This run uses the IHP SG13G2 PDK with a modified .lib file. The gates' delay, capacitance and power values were changed, so the results differ from those of the original IHP SG13G2. The other PDK files (.lef, .gds, wire RC) are unchanged.

### config.mk
export PLATFORM = ihp-sg13g2
export DESIGN_NAME = card_shoe
export DESIGN_NICKNAME = d
export VERILOG_FILES = /design/src/rtl/card_shoe.sv
export SDC_FILE = /design/constraint.sdc
export NUM_CORES = 1
export LEC_CHECK = 0
export ABC_AREA = 1
export ABC_CLOCK_PERIOD_IN_PS = 2100
export BUFFER_PORTS_ARGS = -buffer_cell sg13g2_buf_4
export CORE_ASPECT_RATIO = 0.9
export CORE_MARGIN = 24
export CORE_UTILIZATION = 38
export DETAILED_ROUTE_END_ITERATION = 8
export LIB_FILES = /design/modified/sg13g2_stdcell_typ_1p20V_25C.lib
export PLACE_DENSITY = 0.66
export REMOVE_ABC_BUFFERS = 1
export SLEW_MARGIN = 20
export SYNTH_ARGS = -nofsm -noshare
export SYNTH_HDL_FRONTEND = slang
export SYNTH_SLANG_ARGS = --single-unit
### constraint.sdc
create_clock -name clk -period 2.1 [get_ports clk]
set_clock_uncertainty 0.15 [all_clocks]
set_input_delay 0.105 -clock clk [delete_from_list [all_inputs] [get_ports clk]]
set_output_delay 0.105 -clock clk [all_outputs]
set_load 0.02 [all_outputs]
### src/rtl/card_shoe.sv
// card_shoe: single 52-card blackjack shoe, one card per draw request, no repeats until refilled.
// Build with SCRIPTED_DECK_EN defined to deal a fixed 8-card script instead of the LFSR shoe.
module card_shoe #(
  parameter logic [15:0] SEED           = 16'hACE1,
  parameter bit          AUTO_RESHUFFLE = 1'b1
) (
  input  logic       clk,
  input  logic       reset,
  input  logic       req,
  input  logic       shuffle,
  output logic       card_valid,
  output logic [5:0] card_value,
  output logic [3:0] card_rank,
  output logic [1:0] card_suit,
  output logic       busy,
  output logic [5:0] cards_left,
  output logic       reshuffled
);
  typedef enum logic [1:0] {IDLE = 2'd0, PROBE = 2'd1, DELIVER = 2'd2} state_t;

  state_t      state_r, state_s;
  logic [15:0] lfsr_r;
  logic [5:0]  cand_s;
  logic [5:0]  idx_r, idx_s;
  logic [51:0] mask_r, mask_s;
  logic [5:0]  left_r, left_s;
  logic [3:0]  pend_rank_r, pend_rank_s;
  logic [1:0]  pend_suit_r, pend_suit_s;
  logic [5:0]  pend_value_r, pend_value_s;
  logic [3:0]  rank_r, rank_s;
  logic [1:0]  suit_r, suit_s;
  logic [5:0]  value_r, value_s;
  logic        valid_r, valid_s;
  logic        busy_r, busy_s;
  logic        resh_r, resh_s;
`ifdef SCRIPTED_DECK_EN
  logic [2:0]  ptr_r, ptr_s;
`endif

  function automatic logic [1:0] suit_of(input logic [5:0] idx);
    logic [1:0] s;
    if (idx >= 6'd39) s = 2'd3;
    else if (idx >= 6'd26) s = 2'd2;
    else if (idx >= 6'd13) s = 2'd1;
    else s = 2'd0;
    return s;
  endfunction

  function automatic logic [3:0] rank_of(input logic [5:0] idx);
    return 4'(idx - (6'd13 * {4'd0, suit_of(idx)}) + 6'd1);
  endfunction

  function automatic logic [5:0] value_of(input logic [3:0] rank);
    logic [5:0] v;
    if (rank == 4'd1) v = 6'd11;
    else if (rank >= 4'd11) v = 6'd10;
    else v = {2'b00, rank};
    return v;
  endfunction

`ifdef SCRIPTED_DECK_EN
  function automatic logic [5:0] script_value(input logic [2:0] ptr);
    logic [5:0] v;
    case (ptr)
      3'd0:    v = 6'd10;
      3'd1:    v = 6'd8;
      3'd2:    v = 6'd4;
      3'd3:    v = 6'd10;
      3'd4:    v = 6'd8;
      3'd5:    v = 6'd2;
      3'd6:    v = 6'd10;
      3'd7:    v = 6'd11;
      default: v = 6'd10;
    endcase
    return v;
  endfunction

  function automatic logic [3:0] script_rank(input logic [2:0] ptr);
    return (script_value(ptr) == 6'd11) ? 4'd1 : 4'(script_value(ptr));
  endfunction
`endif

  // First probe slot: low LFSR bits folded into 0..51
  assign cand_s = (lfsr_r[5:0] >= 6'd52) ? (lfsr_r[5:0] - 6'd52) : lfsr_r[5:0];

  // Free-running Galois LFSR that supplies the pseudo-random draw order
  always_ff @(posedge clk) begin
    if (reset) lfsr_r <= SEED;
    else       lfsr_r <= {1'b0, lfsr_r[15:1]} ^ (lfsr_r[0] ? 16'hB400 : 16'h0000);
  end

  // Next-state and bookkeeping; shuffle overrides everything, including a draw in flight
  always_comb begin
    state_s      = state_r;
    idx_s        = idx_r;
    mask_s       = mask_r;
    left_s       = left_r;
    pend_rank_s  = pend_rank_r;
    pend_suit_s  = pend_suit_r;
    pend_value_s = pend_value_r;
    rank_s       = rank_r;
    suit_s       = suit_r;
    value_s      = value_r;
    valid_s      = 1'b0;
    busy_s       = busy_r;
    resh_s       = 1'b0;
`ifdef SCRIPTED_DECK_EN
    ptr_s        = ptr_r;
`endif
    if (shuffle) begin
      state_s = IDLE;
      mask_s  = 52'd0;
      left_s  = 6'd52;
      busy_s  = 1'b0;
      resh_s  = 1'b1;
`ifdef SCRIPTED_DECK_EN
      ptr_s   = 3'd0;
`endif
    end else begin
      case (state_r)
        IDLE: begin
          if (req && (left_r != 6'd0)) begin
            idx_s   = cand_s;
            busy_s  = 1'b1;
            state_s = PROBE;
          end else if (req && AUTO_RESHUFFLE) begin
            mask_s  = 52'd0;
            left_s  = 6'd52;
            resh_s  = 1'b1;
            idx_s   = cand_s;
            busy_s  = 1'b1;
            state_s = PROBE;
          end else begin
            state_s = IDLE;
          end
        end
        PROBE: begin
`ifdef SCRIPTED_DECK_EN
          pend_value_s = script_value(ptr_r);
          pend_rank_s  = script_rank(ptr_r);
          pend_suit_s  = 2'd0;
          ptr_s        = ptr_r + 3'd1;
          left_s       = left_r - 6'd1;
          state_s      = DELIVER;
`else
          if (!mask_r[idx_r]) begin
            mask_s[idx_r] = 1'b1;
            left_s        = left_r - 6'd1;
            pend_suit_s   = suit_of(idx_r);
            pend_rank_s   = rank_of(idx_r);
            pend_value_s  = value_of(rank_of(idx_r));
            state_s       = DELIVER;
          end else begin
            // Linear probe to the next slot, wrapping past the last card
            idx_s = (idx_r == 6'd51) ? 6'd0 : (idx_r + 6'd1);
          end
`endif
        end
        DELIVER: begin
          valid_s = 1'b1;
          busy_s  = 1'b0;
          rank_s  = pend_rank_r;
          suit_s  = pend_suit_r;
          value_s = pend_value_r;
          state_s = IDLE;
        end
        default: begin
          busy_s  = 1'b0;
          state_s = IDLE;
        end
      endcase
    end
  end

  // State register and registered outputs
  always_ff @(posedge clk) begin
    if (reset) begin
      state_r      <= IDLE;
      idx_r        <= 6'd0;
      mask_r       <= 52'd0;
      left_r       <= 6'd52;
      pend_rank_r  <= 4'd0;
      pend_suit_r  <= 2'd0;
      pend_value_r <= 6'd0;
      rank_r       <= 4'd0;
      suit_r       <= 2'd0;
      value_r      <= 6'd0;
      valid_r      <= 1'b0;
      busy_r       <= 1'b0;
      resh_r       <= 1'b0;
`ifdef SCRIPTED_DECK_EN
      ptr_r        <= 3'd0;
`endif
    end else begin
      state_r      <= state_s;
      idx_r        <= idx_s;
      mask_r       <= mask_s;
      left_r       <= left_s;
      pend_rank_r  <= pend_rank_s;
      pend_suit_r  <= pend_suit_s;
      pend_value_r <= pend_value_s;
      rank_r       <= rank_s;
      suit_r       <= suit_s;
      value_r      <= value_s;
      valid_r      <= valid_s;
      busy_r       <= busy_s;
      resh_r       <= resh_s;
`ifdef SCRIPTED_DECK_EN
      ptr_r        <= ptr_s;
`endif
    end
  end

  assign card_valid = valid_r;
  assign card_value = value_r;
  assign card_rank  = rank_r;
  assign card_suit  = suit_r;
  assign busy       = busy_r;
  assign cards_left = left_r;
  assign reshuffled = resh_r;

endmodule
### ihp-sg13g2_excerpts/config.mk
# Excerpt of ihp-sg13g2/config.mk
# The design's config.mk overrides what is set with ?=.
export DONT_USE_CELLS += \
sg13g2_lgcp_1 \
sg13g2_sighold \
sg13g2_slgcp_1 \
sg13g2_dfrbp_2
export CORE_MARGIN ?= 17.5
export PLACE_DENSITY ?= 0.65
export MIN_ROUTING_LAYER    ?= Metal2
export MAX_ROUTING_LAYER    ?= Metal5
### ihp-sg13g2_excerpts/tech.lef
# Excerpt of ihp-sg13g2/lef/sg13g2_tech.lef
LAYER Metal1
  TYPE ROUTING ;
  DIRECTION HORIZONTAL ;
  PITCH 0.42 ;
  WIDTH 0.16 ;
END Metal1
LAYER Metal2
  TYPE ROUTING ;
  DIRECTION VERTICAL ;
  PITCH 0.48 ;
  WIDTH 0.20 ;
END Metal2
LAYER Metal3
  TYPE ROUTING ;
  DIRECTION HORIZONTAL ;
  PITCH 0.42 ;
  WIDTH 0.20 ;
END Metal3
LAYER Metal4
  TYPE ROUTING ;
  DIRECTION VERTICAL ;
  PITCH 0.48 ;
  WIDTH 0.20 ;
END Metal4
LAYER Metal5
  TYPE ROUTING ;
  DIRECTION HORIZONTAL ;
  PITCH 0.42 ;
  WIDTH 0.20 ;
END Metal5
# Excerpt of ihp-sg13g2/lef/sg13g2_stdcell.lef
SITE CoreSite
  CLASS CORE ;
  SIZE 0.48 BY 3.78 ;
END CoreSite
### ihp-sg13g2_excerpts/setRC.tcl
# Excerpt of ihp-sg13g2/setRC.tcl
# kohm/um and pF/um, for estimates until the routed wires are extracted.
set_layer_rc -layer Metal2 -resistance 2.53519E-03 -capacitance 1.69121E-04
set_layer_rc -layer Metal3 -resistance 1.54329E-03 -capacitance 1.82832E-04
set_layer_rc -layer Metal4 -resistance 6.31424E-04 -capacitance 1.66454E-04
set_layer_rc -layer Metal5 -resistance 6.84051E-04 -capacitance 8.57431E-05
set_wire_rc -signal -resistance 2.07259E-03 -capacitance 1.73072E-04
set_wire_rc -clock -resistance 2.48603E-03 -capacitance 1.44812E-04
### ihp-sg13g2_excerpts/modified/cells.lib
/* Modified .lib (not the original IHP SG13G2 values) */
/* Excerpt of the modified library that the flow read. It holds, for a selection of cell families,
   the type with the most instances after synthesis (run 1). Some cells of the worst setup path
   after layout (run 1) are included. Some of that path's arcs have their delay table, with only the
   index points near the path's slews and loads. Further tables are examples, with their first few
   index points only. Everything else is left out. */
/* /design/modified/sg13g2_stdcell_typ_1p20V_25C.lib (modified) */
library (sg13g2_stdcell_typ_1p20V_25C) {
  delay_model : table_lookup;
  capacitive_load_unit (1,pf);
  leakage_power_unit : "1pW";
  time_unit : "1ns";
  voltage_unit : "1V";
  nom_voltage : 1.2;
  power_lut_template (POWER_7x7ds1) {
    variable_1 : input_transition_time;
    variable_2 : total_output_net_capacitance;
  }
  lu_table_template (TIMING_DELAY_7x7ds1) {
    variable_1 : input_net_transition;
    variable_2 : total_output_net_capacitance;
  }
  power_lut_template (passive_POWER_7x1ds1) {
    variable_1 : input_transition_time;
  }
  cell (sg13g2_a21oi_1) {
    area : 9.072;
    cell_leakage_power : 200.335;
    pin (Y) {
      direction : "output";
      function : "!((A1*A2)+B1)";
      timing () {
        related_pin : "A1";
        timing_sense : negative_unate;
        timing_type : combinational;
        cell_fall (TIMING_DELAY_7x7ds1) {
          index_1 ("0.0186, 0.0966, 0.174");
          index_2 ("0.001, 0.0234");
          values ( \
            "0.0272462, 0.0926511", \
            "0.0473565, 0.121638", \
            "0.0599377, 0.147133" \
          );
        }
      }
      internal_power () {
        related_pin : "B1";
        rise_power (POWER_7x7ds1) {
          index_1 ("0.0186, 0.0966");
          index_2 ("0.001, 0.0234, 0.039");
          values ( \
            "0.00191816, 0.00230087, 0.00226557", \
            "0.00186732, 0.00208801, 0.00212909" \
          );
        }
      }
    }
    pin (A1) {
      direction : "input";
      capacitance : 0.0029235;
      rise_capacitance : 0.00289634;
      fall_capacitance : 0.00295066;
    }
    pin (A2) {
      direction : "input";
      capacitance : 0.00295801;
      rise_capacitance : 0.00300295;
      fall_capacitance : 0.00291307;
    }
    pin (B1) {
      direction : "input";
      capacitance : 0.00279194;
      rise_capacitance : 0.00286034;
      fall_capacitance : 0.00272356;
    }
  }
  cell (sg13g2_and3_1) {
    area : 12.7008;
    cell_leakage_power : 271.325;
    pin (X) {
      direction : "output";
      function : "(A*B*C)";
      timing () {
        related_pin : "A";
        timing_sense : positive_unate;
        timing_type : combinational;
        cell_rise (TIMING_DELAY_7x7ds1) {
          index_1 ("0.0186, 0.0966");
          index_2 ("0.001, 0.0234");
          values ( \
            "0.0530412, 0.0976497", \
            "0.071803, 0.116713" \
          );
        }
      }
    }
    pin (A) {
      direction : "input";
      capacitance : 0.00314429;
      rise_capacitance : 0.00313546;
      fall_capacitance : 0.00315311;
    }
    pin (B) {
      direction : "input";
      capacitance : 0.00311787;
      rise_capacitance : 0.0031701;
      fall_capacitance : 0.00306564;
    }
    pin (C) {
      direction : "input";
      capacitance : 0.00312788;
      rise_capacitance : 0.003195;
      fall_capacitance : 0.00306075;
    }
  }
  cell (sg13g2_buf_1) {
    area : 7.2576;
    cell_leakage_power : 243.801;
    pin (X) {
      direction : "output";
      function : "A";
      timing () {
        related_pin : "A";
        timing_sense : positive_unate;
        timing_type : combinational;
        cell_rise (TIMING_DELAY_7x7ds1) {
          index_1 ("0.0186, 0.0966, 0.174");
          index_2 ("0.0234, 0.039");
          values ( \
            "0.10263, 0.141413", \
            "0.132813, 0.171659", \
            "0.151993, 0.190765" \
          );
        }
      }
    }
    pin (A) {
      direction : "input";
      capacitance : 0.00276134;
      rise_capacitance : 0.00279713;
      fall_capacitance : 0.00272554;
    }
  }
  cell (sg13g2_dfrbpq_1) {
    area : 48.9888;
    cell_leakage_power : 745.353;
    pin (Q) {
      direction : "output";
      function : "IQ";
      timing () {
        related_pin : "CLK";
        timing_sense : non_unate;
        timing_type : rising_edge;
        cell_rise (TIMING_DELAY_7x7ds1) {
          index_1 ("0.0186, 0.0966");
          index_2 ("0.001, 0.0234, 0.039");
          values ( \
            "0.112545, 0.15952, 0.190708", \
            "0.139596, 0.186985, 0.218256" \
          );
        }
      }
    }
    pin (CLK) {
      direction : "input";
      capacitance : 0.0026312;
      rise_capacitance : 0.00282088;
      fall_capacitance : 0.00240989;
      internal_power () {
        rise_power (passive_POWER_7x1ds1) {
          index_1 ("0.0186, 0.0966");
          values ( \
            "0.00607574, 0.00586328" \
          );
        }
      }
    }
    pin (D) {
      direction : "input";
      capacitance : 0.00134864;
      rise_capacitance : 0.00133905;
      fall_capacitance : 0.00135823;
    }
    pin (RESET_B) {
      direction : "input";
      capacitance : 0.00483233;
      rise_capacitance : 0.00484176;
      fall_capacitance : 0.00482446;
    }
    ff (IQ,IQN) {
      clear : "RESET_B'";
      clocked_on : "CLK";
      next_state : "D";
    }
  }
  cell (sg13g2_inv_1) {
    area : 5.4432;
    cell_leakage_power : 132.937;
    pin (Y) {
      direction : "output";
      function : "!(A)";
    }
    pin (A) {
      direction : "input";
      capacitance : 0.00349829;
      rise_capacitance : 0.00356142;
      fall_capacitance : 0.00343517;
    }
  }
  cell (sg13g2_inv_8) {
    area : 18.144;
    pin (Y) {
      direction : "output";
      function : "!(A)";
      timing () {
        related_pin : "A";
        timing_sense : negative_unate;
        timing_type : combinational;
        cell_rise (TIMING_DELAY_7x7ds1) {
          index_1 ("0.0186, 0.0966");
          index_2 ("0.001, 0.1872");
          values ( \
            "0.00881912, 0.0456991", \
            "0.0162268, 0.0685881" \
          );
        }
      }
    }
    pin (A) {
      direction : "input";
      capacitance : 0.0273899;
      rise_capacitance : 0.0278796;
      fall_capacitance : 0.0269001;
    }
  }
  cell (sg13g2_nand2_1) {
    area : 7.2576;
    cell_leakage_power : 116.181;
    pin (Y) {
      direction : "output";
      function : "!(A*B)";
      timing () {
        related_pin : "A";
        timing_sense : negative_unate;
        timing_type : combinational;
        cell_rise (TIMING_DELAY_7x7ds1) {
          index_1 ("0.0966, 0.174");
          index_2 ("0.001, 0.0234");
          values ( \
            "0.0345274, 0.102315", \
            "0.0428016, 0.129013" \
          );
        }
      }
    }
    pin (A) {
      direction : "input";
      capacitance : 0.00259734;
      rise_capacitance : 0.00263488;
      fall_capacitance : 0.0025598;
    }
    pin (B) {
      direction : "input";
      capacitance : 0.00268031;
      rise_capacitance : 0.00278643;
      fall_capacitance : 0.00257418;
    }
  }
  cell (sg13g2_nor2_1) {
    area : 7.2576;
    cell_leakage_power : 112.776;
    pin (Y) {
      direction : "output";
      function : "!(A+B)";
      internal_power () {
        related_pin : "B";
        rise_power (POWER_7x7ds1) {
          index_1 ("0.0186, 0.0966, 0.174");
          index_2 ("0.001, 0.0234");
          values ( \
            "0.00169615, 0.0020134", \
            "0.00163281, 0.00182107", \
            "0.00174982, 0.00180427" \
          );
        }
      }
    }
    pin (A) {
      direction : "input";
      capacitance : 0.00337515;
      rise_capacitance : 0.00334352;
      fall_capacitance : 0.00340679;
    }
    pin (B) {
      direction : "input";
      capacitance : 0.00324016;
      rise_capacitance : 0.00332197;
      fall_capacitance : 0.00315833;
    }
  }
  cell (sg13g2_nor2_2) {
    area : 10.8864;
    pin (Y) {
      direction : "output";
      function : "!(A+B)";
      timing () {
        related_pin : "B";
        timing_sense : negative_unate;
        timing_type : combinational;
        cell_fall (TIMING_DELAY_7x7ds1) {
          index_1 ("0.0186, 0.0966, 0.174, 0.3294");
          index_2 ("0.0234, 0.039, 0.0648, 0.108");
          values ( \
            "0.0295184, 0.040334, 0.0581298, 0.0879303", \
            "0.0539709, 0.0678528, 0.0880053, 0.118767", \
            "0.0699757, 0.0877325, 0.111824, 0.146463", \
            "0.0932195, 0.116898, 0.148677, 0.191506" \
          );
        }
      }
    }
    pin (A) {
      direction : "input";
      capacitance : 0.00644169;
      rise_capacitance : 0.00639094;
      fall_capacitance : 0.00649243;
    }
    pin (B) {
      direction : "input";
      capacitance : 0.0062208;
      rise_capacitance : 0.00638374;
      fall_capacitance : 0.00605784;
    }
  }
  cell (sg13g2_o21ai_1) {
    area : 9.072;
    cell_leakage_power : 183.628;
    pin (Y) {
      direction : "output";
      function : "!((A1+A2)*B1)";
      timing () {
        related_pin : "A1";
        timing_sense : negative_unate;
        timing_type : combinational;
        cell_rise (TIMING_DELAY_7x7ds1) {
          index_1 ("0.0186, 0.0966");
          index_2 ("0.001, 0.0234");
          values ( \
            "0.0474575, 0.158775", \
            "0.0676973, 0.181783" \
          );
        }
      }
    }
    pin (A1) {
      direction : "input";
      capacitance : 0.00370871;
      rise_capacitance : 0.0038106;
      fall_capacitance : 0.00360681;
    }
    pin (A2) {
      direction : "input";
      capacitance : 0.00367466;
      rise_capacitance : 0.00388029;
      fall_capacitance : 0.00346903;
    }
    pin (B1) {
      direction : "input";
      capacitance : 0.00353059;
      rise_capacitance : 0.00362958;
      fall_capacitance : 0.0034316;
    }
  }
  cell (sg13g2_tiehi) {
    area : 7.2576;
    cell_leakage_power : 83.6152;
    pin (L_HI) {
      direction : "output";
      function : "1";
    }
  }
}
Results with the modified .lib:
=== The excerpt's cells in the synthesized netlist (run 1) ===
{| class="wikitable"
|+ Cells by type
! cell type !! count !! total area (µm²)
|-
| nor2_1 || 153 || 1110.4
|-
| dfrbpq_1 || 105 || 5143.8
|-
| a21oi_1 || 98 || 889.1
|-
| inv_1 || 55 || 299.4
|-
| nand2_1 || 48 || 348.4
|-
| o21ai_1 || 27 || 244.9
|-
| buf_1 || 14 || 101.6
|-
| nor2_2 || 12 || 130.6
|-
| inv_8 || 2 || 36.3
|-
| and3_1 || 2 || 25.4
|-
| tiehi || 1 || 7.3
|-
| types not in the excerpt (20) || 125 || 1422.2
|-
| total || 642 || 9759.4
|}

=== Worst setup path after layout (run 1), arc by arc ===
Extracted parasitics: loads include the wires, and delays are computed at the effective capacitance, not at the whole load.

* Path kind: register to register
* Clock arrival at the launching flip-flop: 0.2988 ns

{| class="wikitable"
|+ Arcs
! cell type !! pins !! transitions !! input wire delay (ns) !! slew at the input (ns) !! fanout !! output load (pF) !! arc delay (ns) !! arrival at the output (ns)
|-
| dfrbpq_1 || CLK -> Q || rise -> rise || 0.0000 || 0.0272 || 6 || 0.0356 || 0.1866 || 0.4854
|-
| buf_1 || A -> X || rise -> rise || 0.0008 || 0.1078 || 4 || 0.0330 || 0.1593 || 0.6454
|-
| nor2_2 || B -> Y || rise -> fall || 0.0002 || 0.1249 || 6 || 0.0347 || 0.0703 || 0.7159
|-
| buf_1 || A -> X || fall -> fall || 0.0006 || 0.0517 || 8 || 0.0341 || 0.1300 || 0.8465
|-
| nand2_1 || A -> Y || fall -> rise || 0.0003 || 0.0987 || 1 || 0.0046 || 0.0457 || 0.8925
|-
| nand2_1 || A -> Y || rise -> fall || 0.0000 || 0.0346 || 1 || 0.0070 || 0.0483 || 0.9409
|-
| nor3_2 || B -> Y || fall -> rise || 0.0001 || 0.0433 || 1 || 0.0046 || 0.0551 || 0.9960
|-
| nor3_1 || A -> Y || rise -> fall || 0.0000 || 0.0420 || 1 || 0.0043 || 0.0282 || 1.0242
|-
| nor2_1 || B -> Y || fall -> rise || 0.0000 || 0.0206 || 1 || 0.0056 || 0.0394 || 1.0637
|-
| nand2_2 || A -> Y || rise -> fall || 0.0000 || 0.0389 || 3 || 0.0168 || 0.0551 || 1.1188
|-
| nor3_2 || B -> Y || fall -> rise || 0.0001 || 0.0493 || 5 || 0.0264 || 0.1167 || 1.2356
|-
| nor2_2 || B -> Y || rise -> fall || 0.0003 || 0.1208 || 5 || 0.0595 || 0.0903 || 1.3262
|-
| inv_8 || A -> Y || fall -> rise || 0.0008 || 0.0934 || 6 || 0.0264 || 0.0229 || 1.3499
|-
| buf_1 || A -> X || rise -> rise || 0.0002 || 0.0179 || 8 || 0.0322 || 0.1239 || 1.4741
|-
| buf_1 || A -> X || rise -> rise || 0.0007 || 0.1218 || 8 || 0.0336 || 0.1643 || 1.6390
|-
| a21oi_1 || A1 -> Y || rise -> fall || 0.0002 || 0.1272 || 1 || 0.0044 || 0.0642 || 1.7034
|-
| nor2_1 || B -> Y || fall -> rise || 0.0000 || 0.0432 || 1 || 0.0030 || 0.0338 || 1.7373
|}

* Data arrival time: 1.7373 ns
* Required time: 2.1682 ns
* Path slack: 0.4308 ns

Results with the modified .lib:
==> impl_metrics.toml, run 1 <==
[placed_design]
placed_cells = 774
place_ws_ps = 446
place.gp.congestion = 0.496
placed_area_um2 = 10700
place.port_buffers = 22
dp_hpwl_mm = 12.9

[sta]
rsz0062_at_grt = "no"
min_period_ps = 1670
setup_slack_ps = 431
hold_viol_final = 0
setup-tns-final_ps = 0
slew_violations = 0
max_freq_mhz = 599
drv_fanout = 1
whs_ps = 24.2
fin_crit_sh = 0.795
tightest_slew_ps = 262
setup_viol = 0
slew_headroom = 0.895

[yosys]
synthesis.area_um2 = 9760
synth.distinct_cells = 31
ys_warn_count = 1
syn_inst = 642
synth_seq_cells = 105
synth.avg_cell_area_um2 = 15.2
yosysSeqAreaShare = 0.527

[route]
drtIter0Drc = 142
first_pass_iters = 4
post-route-drc-count = 0
wirelength_mm = 16.7
via_count = 4240
wire_per_inst_um = 20.9
vias_per_cell = 5.29
postRouteAntennaNets = 0

[worst_setup_path]
worst_ep_required_time_ps = 2170
crit_fanout = 8
critPathBufInv = 5
endpoint_kind = "flop"
arrival_ps = 1740
cpMostUsedCell = "buf_1"
path_delay_family = "simple AND/OR/NAND/NOR gates"
r2r_cells = 16
slowest_delay_ps = 190
crit_type = "reg -> reg"
crit_path_start_kind = "flop"
critical_path_depth = 16
crit_slowest_cell = "dfrbpq_1"
crit_chain = "buf_1, nor2_2, buf_1, nand2_1, nand2_1, nor3_2, nor3_1, nor2_1, nand2_2, nor3_2, nor2_2, inv_8, buf_1, buf_1, a21oi_1, nor2_1"

[pwr]
total_power_mw = 3.47
vdd_ir_drop_max_mv = 5.98
p_per_area_nw_per_um2 = 302
power_leakage_nw = 1300

[job]
drv_cap = 0

[clock_tree]
cts_tree = "done"
cts_setup_buffers = 0
numCtsBuffers = 17
ctsResizeCount = 0
clkSinkCount = 105
cts-root-buf = "buf_8"
h-tree-depth = 4
path_clk_slew_ps = 30
worstSkewPairLatency_ps = 300
clock_path_buffers = 2

[status]
failed_checks = "max-fanout violations"
status = "finished, violations left"

[finish]
nets = 800
final_cells = 801
num_antenna_cells = 0
fillerInstances = 1522
drive_gt1_frac = 0.0974
multi_input_area_um2 = 3760
fin_area_um2 = 11500
seq_area_um2 = 5140
final_util = 0.463
area.growth.synth_to_final_pct = 17.9

[floorplanning]
die_x_um = 217
die_h_um = 200
dieArea_um2 = 43400
nWellTaps = 0
rows = 39
initial_utilization = 0.393
io_pins = 25
core-area_um2 = 24800

[hold_path]
hold_class = "reg -> reg"
worstHoldPathCells = 1

[global_routing]
grt_pass1_vias = 4517
overflow = 0
grt_first_pass_wirelength_mm = 27.5
grt_max_degree = 17
antenna_found_initial = 0
grtUsageTotal = 0.0544
Yosys cell counts:
library cell / number / share of area
a21o_1: 1 / 0.0013
a21oi_1: 98 / 0.091
a21oi_2: 3 / 0.0045
a22oi_1: 8 / 0.0089
and2_1: 1 / 0.00093
and3_1: 2 / 0.0026
buf_1: 14 / 0.010
buf_16: 1 / 0.0046
buf_2: 5 / 0.0046
buf_4: 3 / 0.0045
buf_8: 9 / 0.022
dfrbpq_1: 105 / 0.53
inv_1: 55 / 0.031
inv_2: 5 / 0.0037
inv_4: 2 / 0.0022
inv_8: 2 / 0.0037
nand2_1: 48 / 0.036
nand2_2: 6 / 0.0067
nand2b_1: 4 / 0.0037
nand3_1: 18 / 0.017
nand3b_1: 4 / 0.0052
nor2_1: 153 / 0.11
nor2_2: 12 / 0.013
nor2b_1: 21 / 0.020
nor2b_2: 4 / 0.0052
nor3_1: 23 / 0.021
nor3_2: 5 / 0.0084
nor4_1: 1 / 0.0011
o21ai_1: 27 / 0.025
tiehi: 1 / 0.00074
tielo: 1 / 0.00074
layout by cell type (no fill, tap or decap), types with 3 or more instances in the layout:
master and n:
buf_1 44, nand2_1 48, nand2_2 6, buf_4 22
nor3_1 23, a21oi_1 98, nor2_2 12, nand3_1 18
o21ai_1 27, inv_2 5, nand2b_1 4, nor2b_1 21
buf_16 16, nor3_2 5, dfrbpq_1 105, a21oi_2 3
inv_1 55, tiehi 105, nor2b_2 4, nand3b_1 4
nor2_1 153, dlygate4sd3_1 3, a22oi_1 8
layer usage:
layer,up-vias,routed length (µm),track usage
Metal1,2360,-,-
Metal2,1831,8300,0.127
Metal3,47,8160,0.0941
Metal4,2,236,0
Metal5,-,17,0
worst reg2reg max path: cells and delay by family, from the launching register on:
kind	cells	stage delay [ps]
and+or+nand+nor	10	600
buffers and inverters	5	590
DFF	1	190
AOI/OAI and AO/OA	1	60
state kept, by name, indices dropped and copies added (netlist names):
name / cells
card_suit: 2
pend_value_r: 4
cards_left: 6
pend_suit_r: 2
reshuffled: 1
lfsr_r: 16
card_rank: 4
mask_r: 52
busy: 1
state_r: 2
pend_rank_r: 4
idx_r: 6
card_value: 4
card_valid: 1
report_power, final:
group,internal [mW],switching [mW]
logic,0.0646,0.187
registers,1.50,0.0159
clock network,1.10,0.602
logic make-up after synthesis:
kind of cell / synth area share
AOI/OAI and AO/OA: 0.131
and+or+nand+nor: 0.254
buffers and inverters: 0.0863
other: 0.00149
DFF: 0.527
area by class of cell:
class	count	area share
multi-input cells	439	0.327
inverters	64	0.0342
repair buffers	62	0.0553
tie cells	107	0.0675
clock buffers	24	0.0695
flip-flops and latches	105	0.447
path summary, 6_finish.rpt:
check	endpoint	start	slack, ps
setup / recovery	mask_r[4]	idx_r[1]	430
hold / removal	lfsr_r[9]	lfsr_r[10]	20
setup reg to reg	mask_r[4]	idx_r[1]	430
hold reg to reg	lfsr_r[9]	lfsr_r[10]	20
repair_timing:
action | 4_1_cts | 5_1_grt
endpoints found under the hold margin | 41 | 0
setup endpoints to repair | 0 | 0
hold buffers | 3 | 0
Power figures use the tool's default switching activity.
==> run 2: changes to the inputs <==
Settings changed: ABC_CLOCK_PERIOD_IN_PS 2100 to 1350, PLACE_DENSITY 0.66 to 0.68.
Clock period 2.1 ns to 1.35 ns, I/O delays scaled along.
Results with the modified .lib:
==> impl_metrics.toml, run 2 (synthesis gave the netlist of run 1 again) <==
[global_routing]
antenna_found_initial = 0
grt_first_pass_wirelength_mm = 26.9
grtUsageTotal = 0.0533
overflow = 0
grt_max_degree = 17
grt_pass1_vias = 4434

[sta]
max_freq_mhz = 770
drv_fanout = 1
slew_headroom = 0.893
slew_violations = 0
setup_slack_ps = 50.5
min_period_ps = 1300
fin_crit_sh = 0.963
hold_viol_final = 0
setup_viol = 0
tightest_slew_ps = 269
rsz0062_at_grt = "yes"

[route]
postRouteAntennaNets = 0
first_pass_iters = 4
vias_per_cell = 5.37
via_count = 4453
wire_per_inst_um = 20.8
drtIter0Drc = 129
wirelength_mm = 17.3
post-route-drc-count = 0

[placed_design]
dp_hpwl_mm = 12.8
place_ws_ps = 17.4
place.port_buffers = 22
place.gp.congestion = 0.506

[finish]
final_common_cell = "nor2_1"
nets = 828
top_register = "mask_r"
largest_reg_flops = 52
num_antenna_cells = 0
top_regs = "mask_r (52), lfsr_r (16)"
final_cell_mix = "nor2_1, tiehi, dfrbpq_1"
seq_area_um2 = 5150
fillerInstances = 1455
area.growth.synth_to_final_pct = 23.7
drive_gt1_frac = 0.157
multi_input_area_um2 = 3880

[worst_setup_path]
endpoint_kind = "flop"
r2r_cells = 14
crit_slowest_cell = "dfrbpq_2"
critPathBufInv = 3
r2r_setup_slack_ps = 50
arrival_ps = 1350
path_delay_family = "simple AND/OR/NAND/NOR gates"
worst_ep_required_time_ps = 1400
slowest_delay_ps = 160
crit_type = "reg -> reg"
r2r_end = "mask_r[11]"
timing.rr.start = "idx_r[1]"
crit_fanout = 8
crit_chain = "buf_8, nor2_2, buf_8, a21o_1, nor3_1, nor3_1, nor2_1, nand2_2, nor3_2, nor2_2, nor2b_2, buf_8, a21oi_2, nor2_1"
crit_path_start_kind = "flop"
cpMostUsedCell = "buf_8"

[pwr]
total_power_mw = 5.48
power_leakage_nw = 1290
pwr-share-seq = 0.432
power_frac_comb = 0.083
power.switching_mw = 1.29
vdd_ir_drop_max_mv = 6.83
power.share.clock = 0.485
swShare = 0.235
intPower_mw = 4.19
p_per_area_nw_per_um2 = 454

[floorplanning]
rows = 39
io_pins = 25
die_x_um = 217
core-area_um2 = 24800
initial_utilization = 0.393
nWellTaps = 0
dieArea_um2 = 43400
die_h_um = 200

[clock_tree]
clkSinkCount = 105
path_clk_slew_ps = 30
clock_path_buffers = 2
cts_tree = "done"
worstSkewPairLatency_ps = 290
cts-root-buf = "buf_8"
numCtsBuffers = 17
h-tree-depth = 4

[status]
status = "finished, violations left"
failed_checks = "max-fanout violations"

[hold_path]
holdPathEnd = "lfsr_r[14]"
hold_class = "reg -> reg"
worstHoldPathCells = 1
worstHoldStart = "lfsr_r[15]"

[job]
drv_cap = 0
==> run 2: cell type report <==
type / instances / area share
sequential: 105 / 0.426
multi-input combinational: 439 / 0.322
timing repair buffer: 90 / 0.0890
clock buffer: 24 / 0.0663
tie: 107 / 0.0643
inverter: 64 / 0.0326
==> run 2: worst max path at each step <==
stage | cells after the start | start | slack (ps) | end
detailed placement | 17 | idx_r[0] | 20 | cards_left[3]
global route | 15 | idx_r[1] | -30 | mask_r[27]
finish | 14 | idx_r[1] | 50 | mask_r[11]
floorplan | 14 | idx_r[0] | 160 | pend_value_r[0]
global placement | 17 | idx_r[0] | 30 | pend_value_r[0]
CTS | 17 | idx_r[0] | 6 | pend_value_r[0]
==> run 2: layer usage <==
metal	part of all wire	track usage	wire length, µm
Metal2	0.51	0.127	8830
Metal3	0.47	0.0903	8130
Metal5	0	0	0
Metal4	0.017	0	291
==> run 2: what timing repair did <==
action / in CTS / in global routing
hold buffers: 4 / 0
endpoints found under the hold margin: 37 / 0
gates resized for setup: 3 / 36
endpoints found under the setup margin: 17 / 67
pin swaps: 0 / 11
setup buffers: 0 / 17
==> run 2: through the flow <==
stage	TNS [ps]	hold slack, ps	cells	utilization	area, µm²
after floorplan	0	-47.2	715	-	10100
after global placement	0	19.7	784	0.437	10900
after detailed placement	0	21.7	784	0.437	10900
after CTS	0	27.2	812	0.473	11700
after global routing	-332	30.6	829	0.486	12100
final	0	26.1	829	0.486	12100
==> run 2: power groups by stage <==
| stage | Combinational (mW) | Clock (mW) | Sequential, mW |
|---|---|---|---|
| global route | 0.511 | 2.81 | 2.37 |
| CTS | 0.430 | 2.71 | 2.36 |
| finish | 0.457 | 2.66 | 2.36 |
| global placement | 0.416 | 0 | 2.38 |
| detailed placement | 0.417 | 0 | 2.38 |
| floorplan | 0.253 | 0 | 2.39 |
==> run 3: changes to the inputs <==
--- a/config.mk
+++ b/config.mk
@@ -10,5 +10,5 @@
 export BUFFER_PORTS_ARGS = -buffer_cell sg13g2_buf_4
 export CORE_ASPECT_RATIO = 0.9
-export CORE_MARGIN = 24
+export CORE_MARGIN = 20
 export CORE_UTILIZATION = 38
 export DETAILED_ROUTE_END_ITERATION = 8
--- a/constraint.sdc
+++ b/constraint.sdc
@@ -3,3 +3,3 @@
 set_input_delay 0.0675 -clock clk [delete_from_list [all_inputs] [get_ports clk]]
 set_output_delay 0.0675 -clock clk [all_outputs]
-set_load 0.02 [all_outputs]
+set_load 0.005 [all_outputs]
Results with the modified .lib:
==> impl_metrics.toml, run 3 (synthesis gave the netlist of run 1 again) <==
[status]
status = "finished, violations left"
failed_checks = "max-fanout violations"

[placed_design]
placed_area_um2 = 10900
place.port_buffers = 22
dp_hpwl_mm = 13.1
placed_cells = 790
place.gp.congestion = 0.513
place_ws_ps = 30.4

[worst_setup_path]
arrival_ps = 1340
crit_chain = "nand2_2, buf_8, inv_8, buf_4, a22oi_1, nand2_1, nand2_1, nor2_1, nor2_1, nand2_2, nor3_2, buf_1, inv_1, nor2_1, nor2b_1, nor2b_1, inv_1"
cpMostUsedCell = "nor2_1"
crit_slowest_cell = "dfrbpq_2"
worst_ep_required_time_ps = 1400
crit_path_start_kind = "flop"
crit_type = "reg -> reg"
slowest_delay_ps = 170
crit_fanout = 8
endpoint_kind = "flop"
r2r_cells = 17

[route]
vias_per_cell = 5.41
first_pass_iters = 4
wl_metal2_mm = 8.22
wl_metal3_mm = 8.24
wire_per_inst_um = 20.7
post-route-drc-count = 0
wirelength_mm = 16.9
drtIter0Drc = 225
postRouteAntennaNets = 0
wl_metal4_um = 484
via_count = 4433

[finish]
largest_reg_flops = 52
num_antenna_cells = 0
final_cell_mix = "nor2_1, tiehi, dfrbpq_1"
multi_input_area_um2 = 3760
area.growth.synth_to_final_pct = 21.1
fin_area_um2 = 11800
nets = 819
final_cells = 820
top_regs = "mask_r (52), lfsr_r (16)"
fillerInstances = 1486
drive_gt1_frac = 0.122
final_common_cell = "nor2_1"
seq_area_um2 = 5150
top_register = "mask_r"

[sta]
slew_violations = 0
tightest_slew_ps = 235
max_freq_mhz = 776
fin_crit_sh = 0.954
setup-tns-final_ps = 0
whs_ps = 26.8
drv_fanout = 1
setup_viol = 0
min_period_ps = 1290
slew_headroom = 0.906
setup_slack_ps = 61.9
rsz0062_at_grt = "no"
hold_viol_final = 0

[floorplanning]
die_x_um = 209
nWellTaps = 0
die_h_um = 192
dieArea_um2 = 40100
core-area_um2 = 24800
initial_utilization = 0.393
io_pins = 25
rows = 39

[hold_path]
worstHoldPathCells = 1
hold_class = "reg -> reg"

[clock_tree]
cts-root-buf = "buf_8"
cts_tree = "done"
numCtsBuffers = 17
h-tree-depth = 4
clkSinkCount = 105
path_clk_slew_ps = 30
clock_path_buffers = 2
worstSkewPairLatency_ps = 300

[pwr]
vdd_ir_drop_max_mv = 27.4
p_per_area_nw_per_um2 = 462
power_leakage_nw = 1290

[global_routing]
overflow = 0
grtUsageTotal = 0.0590
grt_pass1_vias = 4554
grt_first_pass_wirelength_mm = 27.7
grt_max_degree = 17
antenna_found_initial = 0

[job]
drv_cap = 0
-- run 3: worst paths after layout --
path | startpoint | to | slack (ps)
max reg2reg | idx_r[1] | pend_value_r[1] | 60
min reg2reg | lfsr_r[15] | lfsr_r[14] | 30
min | lfsr_r[15] | lfsr_r[14] | 30
max | idx_r[1] | pend_value_r[1] | 60
-- run 3: worst max-delay path: cells and delay by family, from the launching register on --
family,cells,cell delay [ps]
flops,1,170
simple gates,10,480
buf+inv,6,330
compound gates,1,50
-- run 3: metal layers --
metal / vias to the layer above / part of all wire / global-route usage
Metal1: 2403 / - / -
Metal2: 1953 / 0.49 / 0.141
Metal3: 77 / 0.49 / 0.0998
Metal4: 0 / 0.029 / 0
Metal5: - / 0 / 0
-- run 3: area by class of cell --
type / instances / area share
Sequential cell: 105 / 0.435
Multi-Input combinational cell: 439 / 0.318
Timing Repair Buffer: 81 / 0.0797
Clock buffer: 24 / 0.0677
Tie cell: 107 / 0.0657
Inverter: 64 / 0.0335
-- run 3: timing repair --
| item | in CTS | in global routing |
|---|---|---|
| gates resized for setup | 0 | 3 |
| endpoints found under the setup margin | 0 | 24 |
| hold buffers | 5 | 0 |
| setup buffers | 0 | 1 |
| endpoints found under the hold margin | 40 | 0 |
-- run 3: per-stage QoR --
step / utilization / power [mW]
final: 0.476 / 5.46
after floorplan: - / 2.63
after global routing: 0.476 / 5.67
after detailed placement: 0.440 / 2.79
after global placement: 0.440 / 2.79
after CTS: 0.475 / 5.50
-- run 3: report_power, final --
part / internal [mW] / switching [mW]
sequential: 2.34 / 0.0273
clock: 1.71 / 0.958
combinational: 0.129 / 0.291
total: 4.18 / 1.28
